===== config.mk =====
export PLATFORM = ihp-sg13g2
export DESIGN_NAME = prog_loader
export DESIGN_NICKNAME = d
export VERILOG_FILES = /design/src/rtl/td4_pkg.sv /design/src/rtl/prog_ram.sv /design/src/rtl/prog_loader.sv
export SDC_FILE = /design/constraint.sdc
export NUM_CORES = 1
export LEC_CHECK = 0
export ABC_AREA = 1
export BUFFER_PORTS_ARGS = -buffer_cell sg13g2_buf_2
export CAP_MARGIN = 30
export CORE_MARGIN = 30
export CORE_UTILIZATION = 25
export DETAILED_ROUTE_END_ITERATION = 16
export PLACE_DENSITY = 0.39
export SYNTH_ARGS = -nofsm -noshare
export SYNTH_HDL_FRONTEND = slang
export SYNTH_SLANG_ARGS = --single-unit

===== constraint.sdc =====
create_clock -name clk -period 1.2 [get_ports clk]
set_clock_uncertainty 0.05 [all_clocks]
set_input_delay 0.24 -clock clk [delete_from_list [all_inputs] [get_ports clk]]
set_output_delay 0.24 -clock clk [all_outputs]
set_load 0.05 [all_outputs]

===== src/rtl/td4_pkg.sv =====
// Shared definitions for the TD4 program loader: default widths, loader FSM
// states and the NOP encoding used to pad unloaded program words.
package td4_pkg;

  localparam int ADDR_W_DEF = 4;
  localparam int DATA_W_DEF = 8;

  localparam logic [7:0] NOP = 8'h00;

  typedef enum logic [1:0] {
    IDLE = 2'd0,
    LOAD = 2'd1,
    FILL = 2'd2,
    DONE = 2'd3
  } state_e;

endpackage : td4_pkg


===== src/rtl/prog_ram.sv =====
// Writable program memory: one synchronous write port, one combinational read
// port, every word cleared by the asynchronous reset.
module prog_ram
  import td4_pkg::*;
#(
  parameter int ADDR_W = ADDR_W_DEF,
  parameter int DATA_W = DATA_W_DEF
) (
  input  logic              clk,
  input  logic              rst_ni,
  input  logic              we_i,
  input  logic [ADDR_W-1:0] waddr_i,
  input  logic [DATA_W-1:0] wdata_i,
  input  logic [ADDR_W-1:0] raddr_i,
  output logic [DATA_W-1:0] rdata_o
);

  localparam int DEPTH = 2 ** ADDR_W;

  // Flop-based storage: a block RAM cannot clear all words on reset.
  logic [DATA_W-1:0] word_q [DEPTH];

  always_ff @(posedge clk or negedge rst_ni) begin
    if (!rst_ni) begin
      for (int i = 0; i < DEPTH; i++) begin
        word_q[i] <= '0;
      end
    end else if (we_i) begin
      word_q[waddr_i] <= wdata_i;
    end
  end

  assign rdata_o = word_q[raddr_i];

endmodule : prog_ram


===== src/rtl/prog_loader.sv =====
// Host-driven program loader: streams instruction bytes into program memory
// while holding the CPU, zero-pads the unloaded tail and reports the byte count.
module prog_loader
  import td4_pkg::*;
#(
  parameter int ADDR_W = ADDR_W_DEF,
  parameter int DATA_W = DATA_W_DEF
) (
  input  logic              clk,
  input  logic              n_reset,
  input  logic              host_start,
  input  logic              host_valid,
  input  logic [DATA_W-1:0] host_data,
  output logic              host_ready,
  input  logic              host_end,
  input  logic [ADDR_W-1:0] cpu_addr,
  output logic [DATA_W-1:0] cpu_dout,
  output logic              cpu_hold,
  output logic              load_done,
  output logic [ADDR_W:0]   load_count
);

  localparam logic [ADDR_W-1:0] LAST_ADDR = '1;

  state_e            state_q, state_d;
  logic [ADDR_W-1:0] wr_ptr_q, wr_ptr_d;
  logic [ADDR_W:0]   count_q, count_d;
  logic [ADDR_W:0]   load_count_q;

  logic              ram_we;
  logic [DATA_W-1:0] ram_wdata;
  logic [DATA_W-1:0] ram_rdata;

  prog_ram #(
    .ADDR_W (ADDR_W),
    .DATA_W (DATA_W)
  ) u_prog_ram (
    .clk     (clk),
    .rst_ni  (n_reset),
    .we_i    (ram_we),
    .waddr_i (wr_ptr_q),
    .wdata_i (ram_wdata),
    .raddr_i (cpu_addr),
    .rdata_o (ram_rdata)
  );

  always_ff @(posedge clk or negedge n_reset) begin
    if (!n_reset) begin
      state_q      <= IDLE;
      wr_ptr_q     <= '0;
      count_q      <= '0;
      load_count_q <= '0;
    end else begin
      state_q  <= state_d;
      wr_ptr_q <= wr_ptr_d;
      count_q  <= count_d;
      // DONE lasts one cycle, so this captures the final count exactly once.
      if (state_d == DONE) begin
        load_count_q <= count_d;
      end
    end
  end

  always_comb begin
    state_d    = state_q;
    wr_ptr_d   = wr_ptr_q;
    count_d    = count_q;
    ram_we     = 1'b0;
    ram_wdata  = host_data;
    host_ready = 1'b0;
    load_done  = 1'b0;

    unique case (state_q)
      IDLE: begin
        if (host_start) begin
          state_d  = LOAD;
          wr_ptr_d = '0;
          count_d  = '0;
        end
      end

      LOAD: begin
        host_ready = 1'b1;
        if (host_valid) begin
          ram_we  = 1'b1;
          count_d = count_q + (ADDR_W + 1)'(1);
          if (wr_ptr_q == LAST_ADDR) begin
            state_d = DONE;
          end else begin
            wr_ptr_d = wr_ptr_q + ADDR_W'(1);
          end
        end
        // A byte accepted alongside host_end is already in wr_ptr_d.
        if (host_end && state_d == LOAD) begin
          state_d = (wr_ptr_d < LAST_ADDR) ? FILL : DONE;
        end
      end

      FILL: begin
        ram_we    = 1'b1;
        ram_wdata = DATA_W'(NOP);
        if (wr_ptr_q == LAST_ADDR) begin
          state_d = DONE;
        end else begin
          wr_ptr_d = wr_ptr_q + ADDR_W'(1);
        end
      end

      DONE: begin
        load_done = 1'b1;
        state_d   = IDLE;
      end

      default: begin
        state_d = IDLE;
      end
    endcase
  end

  assign cpu_hold   = (state_q != IDLE);
  assign cpu_dout   = (state_q == IDLE) ? ram_rdata : '0;
  assign load_count = load_count_q;

endmodule : prog_loader


==> results of run 1 <==
cell families after synthesis:
logic type | Yosys count
buffers and inverters | 100
AOI/OAI and AO/OA | 178
DFF | 144
and+or+nand+nor | 426
area by class of cell:
class                           instances  area (um^2)  share of cell area, %
Sequential cell                       144         7100                   38.3
Multi-Input combinational cell        604         5440                   29.3
Timing Repair Buffer                  301         4160                   22.5
Clock buffer                           49         1500                   8.11
Inverter                               33          249                   1.34
Clock inverter                         16         87.1                  0.470
per-layer routing:
| layer | vias up | track usage, % | wire length (um) |
|---|---|---|---|
| Metal1 | 3535 | - | - |
| Metal4 | 0 | 0 | 385 |
| Metal3 | 40 | 9.71 | 16700 |
| Metal5 | - | 0 | 0 |
| Metal2 | 2952 | 11.7 | 16900 |
cells in the mapped netlist, drive strengths merged:
library cell,instances
a21o,1
a21oi,28
a221oi,1
buf,67
dfrbpq,144
inv,33
nand2,178
nand2b,103
nand3,121
nand3b,1
nor2,20
nor2b,2
nor3,1
o21ai,148
stage by stage:
stage	util [%]	TNS, ns	hold WS [ns]
6_report	35.7	-6.37	0.0607
5_1_grt	35.7	-20.25	0.0466
4_1_cts	34.0	-3.07	0.0286
3_5_place_dp	29.9	-10.34	0.227
3_3_place_gp	29.9	-10.16	0.224
2_1_floorplan	-	-0.334	0.215
worst paths after layout:
path                                                       to  slack, ns  depth (start not counted)
setup / recovery                                  cpu_dout[3]      -0.40                          6
hold / removal              u_prog_ram.word_q[22]$_DFFE_PN0P_       0.06                          3
setup reg to reg                    load_count[4]$_DFFE_PN0P_      -0.10                         12
hold reg to reg             u_prog_ram.word_q[66]$_DFFE_PN0P_       0.23                          2
max in group asynchronous   u_prog_ram.word_q[33]$_DFFE_PN0P_       0.64                          4
min in group asynchronous  u_prog_ram.word_q[102]$_DFFE_PN0P_       0.20                          2
worst min-delay path, delay by kind of cell:
kind / cells / cell delay, ns
buffers and inverters: 1 / 0.06
AND/OR/NAND/NOR: 1 / 0.07
AO/OA/AOI/OAI: 1 / 0.07
cells in the final DEF, fill, tap and decap left out, drive strengths merged:
master / n
nand2b: 103
buf: 350
a21oi: 28
inv: 49
nor2b: 2
a221oi: 1
a21o: 1
o21ai: 148
nor3: 1
nand2: 178
nand3b: 1
nand3: 121
nor2: 20
dfrbpq: 144
power breakdown:
part / internal, W / total, W / switching [W]
sequential: 0.00880 / 0.00944 / 0.000633
clock: 0.00399 / 0.00585 / 0.00185
combinational: 0.00257 / 0.00513 / 0.00256
sequential cells by signal (all words and copies together) (netlist names):
| name | cells |
|---|---|
| u_prog_ram.word_q | 128 |
| wr_ptr_q | 4 |
| load_count | 5 |
| count_q | 5 |
| state_q | 2 |
repair_timing:
action	CTS	global route
resized for setup	72	97
hold endpoints to repair	0	0
endpoints found under the setup margin	94	116
setup buffers	13	28
pin swaps	32	54
==> load_flow_metrics.sql, run 1 <==
INSERT INTO impl_metrics (metric_group, metric, value, unit) VALUES
('outcome', 'outcome', 'finished with violations', ''),
('outcome', 'failed_checks', 'fanout limit, setup timing', ''),
('timing', 'drv_slew', '0', ''),
('timing', 'setup-violations-final', '100', ''),
('detailed_routing', 'avgViaCountPerCell', '5.69', ''),
('global_route', 'grt_overflow', '0', ''),
('timing', 'drv_fanout', '1', ''),
('global_route', 'grt_first_pass_wirelength', '50100', 'um'),
('global_route', 'grt_pass1_vias', '6932', ''),
('setup_path', 'worst-endpoint-required', '0.91', 'ns'),
('timing', 'timing.final.ws_setup', '-0.399', 'ns'),
('setup_path', 'critPathMostFrequentCell', 'sg13g2_o21ai_1', ''),
('detailed_routing', 'drt_drc_violations_left', '0', ''),
('power', 'power.leakage', '2230', 'nW'),
('setup_path', 'cpMaxStageDelayCell', 'sg13g2_a221oi_1', ''),
('synth', 'synth_fp_nets', '865', ''),
('floorplan', 'std_cell_rows', '60', ''),
('job', 'drv_cap', '0', ''),
('power', 'power.density_cell_area', '1100', 'mW/mm^2'),
('synth', 'synth.yosys.warnings', '1', ''),
('setup_path', 'critical_path_s_top_delay_family', 'compound AO/OA/AOI/OAI gates', ''),
('setup_path', 'critical_setup_path_class', 'register to output pin', ''),
('floorplan', 'chipHeight', '289', 'um'),
('cts', 'cts_tree', 'built', ''),
('timing', 'hold_viol_final', '0', ''),
('timing', 'period_minus_slack', '1.60', 'ns'),
('setup_path', 'cp.buffers_inverters', '1', ''),
('cts', 'insertion_delay', '0.37', 'ns'),
('timing', 'rsz_0062_raised_after_global_routing', 'true', ''),
('cts', 'cts.htree.levels', '5', ''),
('synth', 'ys_ff_latch', '144', ''),
('layout', 'num_antenna_cells', '0', ''),
('layout', 'area_growth_from_synthesis_to_layout', '40.9', '%'),
('synth', 'syn-cell-area', '0.0132', 'mm^2'),
('floorplan', 'start_util', '25.3', '%'),
('layout', 'design.final.nets', '1150', ''),
('synth', 'gate_count_after_technology_mapping', '848', ''),
('synth', 'synth.largest_area_cell', 'sg13g2_dfrbpq_1', ''),
('detailed_routing', 'route.detailed.wl_per_inst', '29.6', 'um'),
('cts', 'ctsLongestPathBuffers', '3', ''),
('place', 'replace_congestion', '0.487', ''),
('global_route', 'grt_antenna_before_repair', '0', ''),
('detailed_routing', 'drt_wl_total', '34000', 'um'),
('power', 'total_power', '0.0204', 'W'),
('setup_path', 'cp_data_arrival_time', '1.31', 'ns'),
('floorplan', 'die_width', '289', 'um'),
('cts', 'worst_setup_hold_path_clk_slew', '0.03', 'ns'),
('setup_path', 'cp-end-kind', 'output pin', ''),
('timing', 'post_route_fraction_of_the_period_consumed_by_the_critical_path', '133', '%'),
('synth', 'yosys.area_share.simple', '27.6', '%'),
('floorplan', 'core', '0.0519', 'mm^2'),
('place', 'placed_area', '0.0155', 'mm^2'),
('global_route', 'grt_max_degree', '17', ''),
('timing', 'worstMarginPinSlew', '0.228', 'ns'),
('cts', 'cts_num_sinks', '144', ''),
('synth', 'combinational_family_with_the_most_area_after_synthesis', 'simple AND/OR/NAND/NOR gates', ''),
('place', 'place.port_buffers', '32', ''),
('global_route', 'grt.total_usage', '5.33', '%'),
('power', 'worst_ir_drop_on_vdd', '0.0201', 'V'),
('synth', 'yosys.area_share.xor_xnor', '0', '%'),
('worst_hold_path', 'hold_path.class', 'input port to register', ''),
('detailed_routing', 'iteration_count_of_the_initial_detailed_routing_pass', '4', ''),
('setup_path', 'critical-path-max-stage-delay', '0.21', 'ns'),
('detailed_routing', 'dr.first_iter.drc_count', '278', ''),
('setup_path', 'sequence_of_cells_on_the_critical_path', 'nand2b_1 -> o21ai_1 -> o21ai_1 -> a21oi_1 -> a221oi_1 -> buf_4', ''),
('synth', 'mean_syn_cell_area', '15.5', 'um^2'),
('cts', 'clock_tree.root_cell', 'sg13g2_buf_8', ''),
('synth', 'synth_top_cell_area_share', '53.6', '%'),
('setup_path', 'setup.worst_path.start', 'u_prog_ram.word_q[11]$_DFFE_PN0P_', ''),
('floorplan', 'nWellTaps', '0', ''),
('setup_path', 'cp-start-kind', 'register', '');
Power figures use the tool's default switching activity.
==> run 2: changes to the inputs <==
--- a/config.mk
+++ b/config.mk
@@ -8,6 +8,7 @@
 export ABC_AREA = 1
 export BUFFER_PORTS_ARGS = -buffer_cell sg13g2_buf_2
 export CAP_MARGIN = 30
+export CORE_ASPECT_RATIO = 1.5
 export CORE_MARGIN = 30
 export CORE_UTILIZATION = 25
 export DETAILED_ROUTE_END_ITERATION = 16
==> load_flow_metrics.sql, run 2 (synthesis results as in run 1) <==
INSERT INTO impl_metrics (metric_group, metric, value, unit) VALUES
('setup_path', 'cp-start-kind', 'register', ''),
('detailed_routing', 'drt_wl_total', '35200', 'um'),
('global_route', 'grt_antenna_before_repair', '0', ''),
('place', 'place.detailed.hpwl', '26700', 'um'),
('detailed_routing', 'route.detailed.wl_per_inst', '30.7', 'um'),
('cts', 'worst_setup_hold_path_clk_slew', '0.02', 'ns'),
('timing', 'drv_slew', '0', ''),
('detailed_routing', 'dr.first_iter.drc_count', '303', ''),
('place', 'place.port_buffers', '32', ''),
('place', 'placed_area', '0.0155', 'mm^2'),
('timing', 'worstMarginPinSlew', '0.263', 'ns'),
('cts', 'cts_tree', 'built', ''),
('place', 'place_ws', '-0.628', 'ns'),
('setup_path', 'r2r_start', 'state_q[1]$_DFF_PN0_', ''),
('detailed_routing', 'drt_drc_violations_left', '0', ''),
('detailed_routing', 'antenna_violating_nets_post_route', '0', ''),
('cts', 'insertion_delay', '0.29', 'ns'),
('worst_hold_path', 'hp_start', 'host_data[2]', ''),
('detailed_routing', 'dr_wl_metal4', '777', 'um'),
('setup_path', 'worst-endpoint-required', '0.91', 'ns'),
('cts', 'clock_tree.root_cell', 'sg13g2_buf_16', ''),
('layout', 'mostFrequentLayoutCell', 'sg13g2_o21ai_1', ''),
('global_route', 'grt_max_degree', '17', ''),
('timing', 'rsz_0062_raised_after_global_routing', 'true', ''),
('layout', 'num_antenna_cells', '0', ''),
('cts', 'cts_num_sinks', '144', ''),
('timing', 'period_minus_slack', '1.54', 'ns'),
('outcome', 'outcome', 'finished with violations', ''),
('worst_hold_path', 'worstHoldEndpoint', 'u_prog_ram.word_q[10]$_DFFE_PN0P_', ''),
('timing', 'timing.final.ws_setup', '-0.340', 'ns'),
('timing', 'headroom_to_the_max_slew_limit', '89.5', '%'),
('floorplan', 'pin_count', '33', ''),
('global_route', 'grt_overflow', '0', ''),
('global_route', 'grt_first_pass_wirelength', '51900', 'um'),
('floorplan', 'chipHeight', '341', 'um'),
('outcome', 'failed_checks', 'fanout limit, setup timing', ''),
('floorplan', 'start_util', '25.2', '%'),
('detailed_routing', 'dr_total_vias', '6816', ''),
('setup_path', 'worst-path-max-fanout', '2', ''),
('cts', 'cts_made_buffers', '49', ''),
('timing', 'hold_viol_final', '0', ''),
('cts', 'ctsLongestPathBuffers', '3', ''),
('worst_hold_path', 'hold_path.class', 'input port to register', ''),
('cts', 'cts.htree.levels', '5', ''),
('floorplan', 'floorplan_die_area', '0.0843', 'mm^2'),
('layout', 'top_register', 'u_prog_ram.word_q', ''),
('layout', 'fillers', '3362', ''),
('timing', 'drv_fanout', '1', ''),
('setup_path', 'setup.reg_to_reg.worst_slack', '-0.13', 'ns'),
('detailed_routing', 'avgViaCountPerCell', '5.94', ''),
('global_route', 'grt.total_usage', '5.58', '%'),
('setup_path', 'critical_setup_path_class', 'register to output pin', ''),
('floorplan', 'die_width', '247', 'um'),
('setup_path', 'rr_worst_depth', '15', ''),
('layout', 'final_cell_area', '0.0193', 'mm^2'),
('timing', 'post_route_fraction_of_the_period_consumed_by_the_critical_path', '128', '%'),
('job', 'drv_cap', '0', ''),
('floorplan', 'std_cell_rows', '74', ''),
('place', 'replace_congestion', '0.484', ''),
('global_route', 'grt_pass1_vias', '6917', ''),
('detailed_routing', 'maxUsedRoutingLayer', 'Metal5', ''),
('power', 'total_power', '0.0227', 'W'),
('setup_path', 'cp_data_arrival_time', '1.25', 'ns'),
('layout', 'most-common-layout-cells', 'sg13g2_o21ai_1 (148), sg13g2_dfrbpq_1 (128), sg13g2_nand2_1 (127), sg13g2_buf_1 (122), sg13g2_nand3_1 (121)', ''),
('setup_path', 'timing.rr.end', 'load_count[3]$_DFFE_PN0P_', ''),
('detailed_routing', 'route.layer.metal2.wl', '21100', 'um'),
('layout', 'largest_register_ffs', '128', ''),
('timing', 'setup-violations-final', '44', ''),
('setup_path', 'cp-end-kind', 'output pin', ''),
('power', 'power.leakage', '2210', 'nW'),
('worst_hold_path', 'holdPathStages', '3', ''),
('layout', 'design.final.nets', '1150', ''),
('layout', 'area_growth_from_synthesis_to_layout', '46.4', '%'),
('power', 'worst_ir_drop_on_vdd', '0.0164', 'V'),
('cts', 'hold_buffers', '0', ''),
('timing', 'achievable_freq', '649', 'MHz'),
('layout', 'drive_gt1_share', '29.5', '%'),
('layout', 'multi_input_comb_area', '0.00545', 'mm^2'),
('floorplan', 'nWellTaps', '0', ''),
('detailed_routing', 'iteration_count_of_the_initial_detailed_routing_pass', '5', ''),
('detailed_routing', 'wl_metal3', '13300', 'um'),
('floorplan', 'core', '0.0522', 'mm^2'),
('layout', 'register_area', '0.00708', 'mm^2'),
('power', 'power.density_cell_area', '1180', 'mW/mm^2');
[run 2: what timing repair did]
action / in CTS / in global routing
gates cloned: 0 / 0
gates resized for setup: 70 / 114
pin swaps: 47 / 45
setup buffers: 31 / 28
endpoints found under the setup margin: 106 / 121
[run 2: power breakdown]
part / total, W / internal (W) / switching, W
registers: 0.00937 / 0.00879 / 0.000576
logic: 0.00518 / 0.00260 / 0.00258
clock network: 0.00812 / 0.00595 / 0.00217
total: 0.0227 / 0.0173 / 0.00533
[run 2: through the flow]
step           setup TNS (ns)  utilization, %  instances  hold WS, ns
2_1_floorplan          -0.334               -        848        0.215
3_3_place_gp           -13.28            29.7       1032        0.223
3_5_place_dp           -15.28            29.8       1034        0.228
4_1_cts                 -3.05            35.2       1126        0.116
5_1_grt                -14.81            36.9       1147        0.120
6_report                -3.83            36.9       1147        0.127
[run 2: worst max-delay path by stage]
stage / end / slack, ns / startpoint / depth (start not counted)
after floorplan: cpu_dout[3] / -0.26 / cpu_addr[2] / 6
after global placement: cpu_dout[3] / -0.45 / cpu_addr[2] / 9
after detailed placement: cpu_dout[3] / -0.63 / cpu_addr[2] / 9
after CTS: cpu_dout[3] / -0.41 / u_prog_ram.word_q[11]$_DFFE_PN0P_ / 6
after global routing: cpu_dout[3] / -0.48 / u_prog_ram.word_q[11]$_DFFE_PN0P_ / 6
final: cpu_dout[3] / -0.34 / u_prog_ram.word_q[11]$_DFFE_PN0P_ / 6
[run 2: per-layer routing]
layer	vias up	track usage [%]
Metal1	3522	-
Metal2	3174	15.4
Metal3	118	7.72
Metal5	-	0
Metal4	2	0.0306
[run 2: layout make-up]
cell class	instances	share of cell area [%]
clock buffers	49	11.5
flip-flops and latches	144	36.8
multi-input cells	604	28.3
repair buffers	301	21.6
clock inverters	16	0.452
inverters	33	1.30
[run 2: critical path, cell delays in order, from the launching register on]
cell and delay [ns]:
sg13g2_dfrbpq_1 0.18, sg13g2_nand2b_1 0.07, sg13g2_o21ai_1 0.07, sg13g2_o21ai_1 0.16
sg13g2_a21oi_2 0.10, sg13g2_a221oi_1 0.19, sg13g2_buf_4 0.18
==> run 3: changes to the inputs <==
--- a/config.mk
+++ b/config.mk
@@ -10,9 +10,9 @@
 export CAP_MARGIN = 30
 export CORE_ASPECT_RATIO = 1.5
 export CORE_MARGIN = 30
-export CORE_UTILIZATION = 25
+export CORE_UTILIZATION = 30
 export DETAILED_ROUTE_END_ITERATION = 16
-export PLACE_DENSITY = 0.39
+export PLACE_DENSITY = 0.45
 export SYNTH_ARGS = -nofsm -noshare
 export SYNTH_HDL_FRONTEND = slang
 export SYNTH_SLANG_ARGS = --single-unit
==> load_flow_metrics.sql, run 3 (synthesis results as in run 1) <==
INSERT INTO impl_metrics (metric_group, metric, value, unit) VALUES
('outcome', 'outcome', 'finished with violations', ''),
('outcome', 'failed_checks', 'fanout limit, setup timing', ''),
('layout', 'final_util', '42.2', '%'),
('power', 'power.leakage', '1690', 'nW'),
('timing', 'holdWs', '0.0606', 'ns'),
('layout', 'drive_gt1_share', '28.6', '%'),
('timing', 'drv_slew', '0', ''),
('floorplan', 'chipHeight', '317', 'um'),
('power', 'total_power', '0.0203', 'W'),
('cts', 'cts_num_sinks', '144', ''),
('cts', 'cts_tree', 'built', ''),
('power', 'clock_power_share', '28.6', '%'),
('layout', 'top_register', 'u_prog_ram.word_q', ''),
('power', 'sequential_fraction_of_design_power', '46.2', '%'),
('setup_path', 'timing.rr.end', 'u_prog_ram.word_q[40]$_DFFE_PN0P_', ''),
('layout', 'mostFrequentLayoutCell', 'sg13g2_o21ai_1', ''),
('floorplan', 'pin_count', '33', ''),
('power', 'power_report.internal_total', '0.0153', 'W'),
('worst_hold_path', 'hold_path.class', 'input port to register', ''),
('cts', 'insertion_delay', '0.38', 'ns'),
('power', 'worst_ir_drop_on_vdd', '0.0128', 'V'),
('cts', 'cts_made_buffers', '49', ''),
('setup_path', 'setup.reg_to_reg.worst_slack', '-0.14', 'ns'),
('detailed_routing', 'drt_drc_violations_left', '0', ''),
('timing', 'setup-violations-final', '112', ''),
('global_route', 'grt_most_used_layer', 'Metal2', ''),
('power', 'sw_frac_of_total', '24.4', '%'),
('setup_path', 'cp-start-kind', 'register', ''),
('setup_path', 'cp-end-kind', 'output pin', ''),
('detailed_routing', 'antenna_violating_nets_post_route', '0', ''),
('cts', 'ctsLongestPathBuffers', '3', ''),
('global_route', 'grt_antenna_before_repair', '0', ''),
('setup_path', 'critical_path_s_top_delay_family', 'compound AO/OA/AOI/OAI gates', ''),
('cts', 'worst_setup_hold_path_clk_slew', '0.03', 'ns'),
('detailed_routing', 'avgViaCountPerCell', '5.94', ''),
('setup_path', 'rr_worst_depth', '10', ''),
('setup_path', 'sequence_of_cells_on_the_critical_path', 'inv_1 -> o21ai_1 -> nand3_1 -> a221oi_1 -> buf_4', ''),
('floorplan', 'std_cell_rows', '67', ''),
('detailed_routing', 'dr.first_iter.drc_count', '335', ''),
('setup_path', 'cp.buffers_inverters', '2', ''),
('detailed_routing', 'route.detailed.wl_per_inst', '29.9', 'um'),
('worst_hold_path', 'worstHoldEndpoint', 'u_prog_ram.word_q[102]$_DFFE_PN0P_', ''),
('layout', 'num_antenna_cells', '0', ''),
('layout', 'layoutNonFillerInstCount', '1140', ''),
('layout', 'largest_register_ffs', '128', ''),
('setup_path', 'worst-endpoint-required', '0.91', 'ns'),
('timing', 'achievable_freq', '627', 'MHz'),
('setup_path', 'r2r_start', 'state_q[0]$_DFF_PN0_', ''),
('global_route', 'use_metal3', '8.82', '%'),
('floorplan', 'core', '0.0432', 'mm^2'),
('place', 'place.port_buffers', '32', ''),
('floorplan', 'die_width', '231', 'um'),
('timing', 'drv_fanout', '1', ''),
('setup_path', 'critical-path-max-stage-delay', '0.23', 'ns'),
('timing', 'setup_total_negative_slack', '-7.52', 'ns'),
('floorplan', 'nWellTaps', '0', ''),
('timing', 'post_route_fraction_of_the_period_consumed_by_the_critical_path', '133', '%'),
('timing', 'period_minus_slack', '1.60', 'ns'),
('setup_path', 'critical_setup_path_class', 'register to output pin', ''),
('detailed_routing', 'drt_wl_total', '34100', 'um'),
('global_route', 'grt_pass1_vias', '6894', ''),
('timing', 'worstMarginPinSlew', '0.271', 'ns'),
('cts', 'cts.htree.levels', '5', ''),
('floorplan', 'start_util', '30.5', '%'),
('job', 'drv_cap', '0', ''),
('place', 'placedCellCount', '1030', ''),
('layout', 'most-common-layout-cells', 'sg13g2_o21ai_1 (148), sg13g2_nand2_1 (138), sg13g2_buf_1 (124), sg13g2_nand3_1 (121), sg13g2_dfrbpq_1 (120)', ''),
('global_route', 'grt_overflow', '0', ''),
('detailed_routing', 'iteration_count_of_the_initial_detailed_routing_pass', '4', ''),
('global_route', 'grt_max_degree', '17', ''),
('timing', 'rsz_0062_raised_after_global_routing', 'true', ''),
('timing', 'headroom_to_the_max_slew_limit', '89.2', '%'),
('floorplan', 'floorplan_die_area', '0.0731', 'mm^2'),
('setup_path', 'cp_data_arrival_time', '1.31', 'ns'),
('setup_path', 'cpMaxStageDelayCell', 'sg13g2_a221oi_1', ''),
('setup_path', 'worst-path-max-fanout', '2', ''),
('layout', 'design.final.nets', '1143', ''),
('place', 'replace_congestion', '0.489', ''),
('worst_hold_path', 'holdPathStages', '3', ''),
('timing', 'timing.final.ws_setup', '-0.396', 'ns'),
('power', 'power.density_cell_area', '1110', 'mW/mm^2'),
('power', 'pwr-share-comb', '25.2', '%'),
('global_route', 'use_metal2', '16.9', '%'),
('global_route', 'gr-usage-metal4', '0.265', '%'),
('power', 'p_sw', '0.00495', 'W'),
('place', 'place.detailed.hpwl', '26200', 'um'),
('worst_hold_path', 'hp_start', 'host_data[6]', ''),
('layout', 'fillers', '2693', ''),
('layout', 'area_growth_from_synthesis_to_layout', '38.4', '%'),
('cts', 'hold_buffers', '0', ''),
('cts', 'clock_tree.root_cell', 'sg13g2_buf_8', ''),
('global_route', 'grt_first_pass_wirelength', '50400', 'um'),
('detailed_routing', 'dr_total_vias', '6769', ''),
('timing', 'hold_viol_final', '0', ''),
('global_route', 'grt.total_usage', '6.25', '%');
==> run 3: changes by cell type in the layout (fill, tap and decap cells not counted), moves of 4 or more <==
cell,delta
sg13g2_a21oi_1,+4
sg13g2_a21oi_2,-4
sg13g2_buf_16,-39
sg13g2_buf_2,+4
sg13g2_buf_4,-9
sg13g2_buf_8,+35
sg13g2_dfrbpq_1,-8
sg13g2_dfrbpq_2,+8
sg13g2_nand2_1,+11
sg13g2_nand2_2,-11
==> run 3: layout make-up <==
type	count	area [um^2]	share of cell area [%]
multi-input combinational	604	5410	29.7
inverter	33	249	1.36
sequential	144	7100	39.0
timing repair buffer	294	3870	21.2
clock buffer	49	1500	8.26
clock inverter	16	87.1	0.478
==> run 3: through the flow <==
step	cell area (um^2)	setup WS [ns]
floorplan	13500	-0.263
global placement	15500	-0.439
detailed placement	15500	-0.444
CTS	17500	-0.427
global route	18200	-0.504
finish	18200	-0.396
==> run 3: worst max-delay path by stage <==
stage / to / slack, ns / from / cells after the start
after CTS: cpu_dout[3] / -0.43 / u_prog_ram.word_q[99]$_DFFE_PN0P_ / 5
after floorplan: cpu_dout[3] / -0.26 / cpu_addr[2] / 6
after global routing: cpu_dout[3] / -0.50 / u_prog_ram.word_q[99]$_DFFE_PN0P_ / 5
after detailed placement: cpu_dout[1] / -0.44 / cpu_addr[2] / 9
final: cpu_dout[3] / -0.40 / u_prog_ram.word_q[115]$_DFFE_PN0P_ / 5
after global placement: cpu_dout[1] / -0.44 / cpu_addr[2] / 9
==> run 3: what timing repair did <==
action,in CTS,in global routing
endpoints found under the hold margin,0,0
resized for setup,64,87
setup buffers,24,25
setup endpoints to repair,78,138
cloned,0,0
pin swaps,46,59
==> run 3: layer usage <==
layer   share of wire (%)  wire [um]
Metal2                 58      19800
Metal3                 39      13400
Metal4                2.6        879
Metal5                  0          0
==> run 3: worst min-delay path: stages <==
cell            delay [ns]
sg13g2_buf_2          0.06
sg13g2_nand2_2        0.07
sg13g2_o21ai_1        0.07
==> run 3: power groups by stage <==
stage / registers [W] / clock network, W / logic (W)
after floorplan: 0.00922 / 0 / 0.00259
after global placement: 0.00938 / 0 / 0.00427
after detailed placement: 0.00937 / 0 / 0.00430
after CTS: 0.00934 / 0.00582 / 0.00472
after global routing: 0.00947 / 0.00607 / 0.00561
final: 0.00936 / 0.00579 / 0.00511
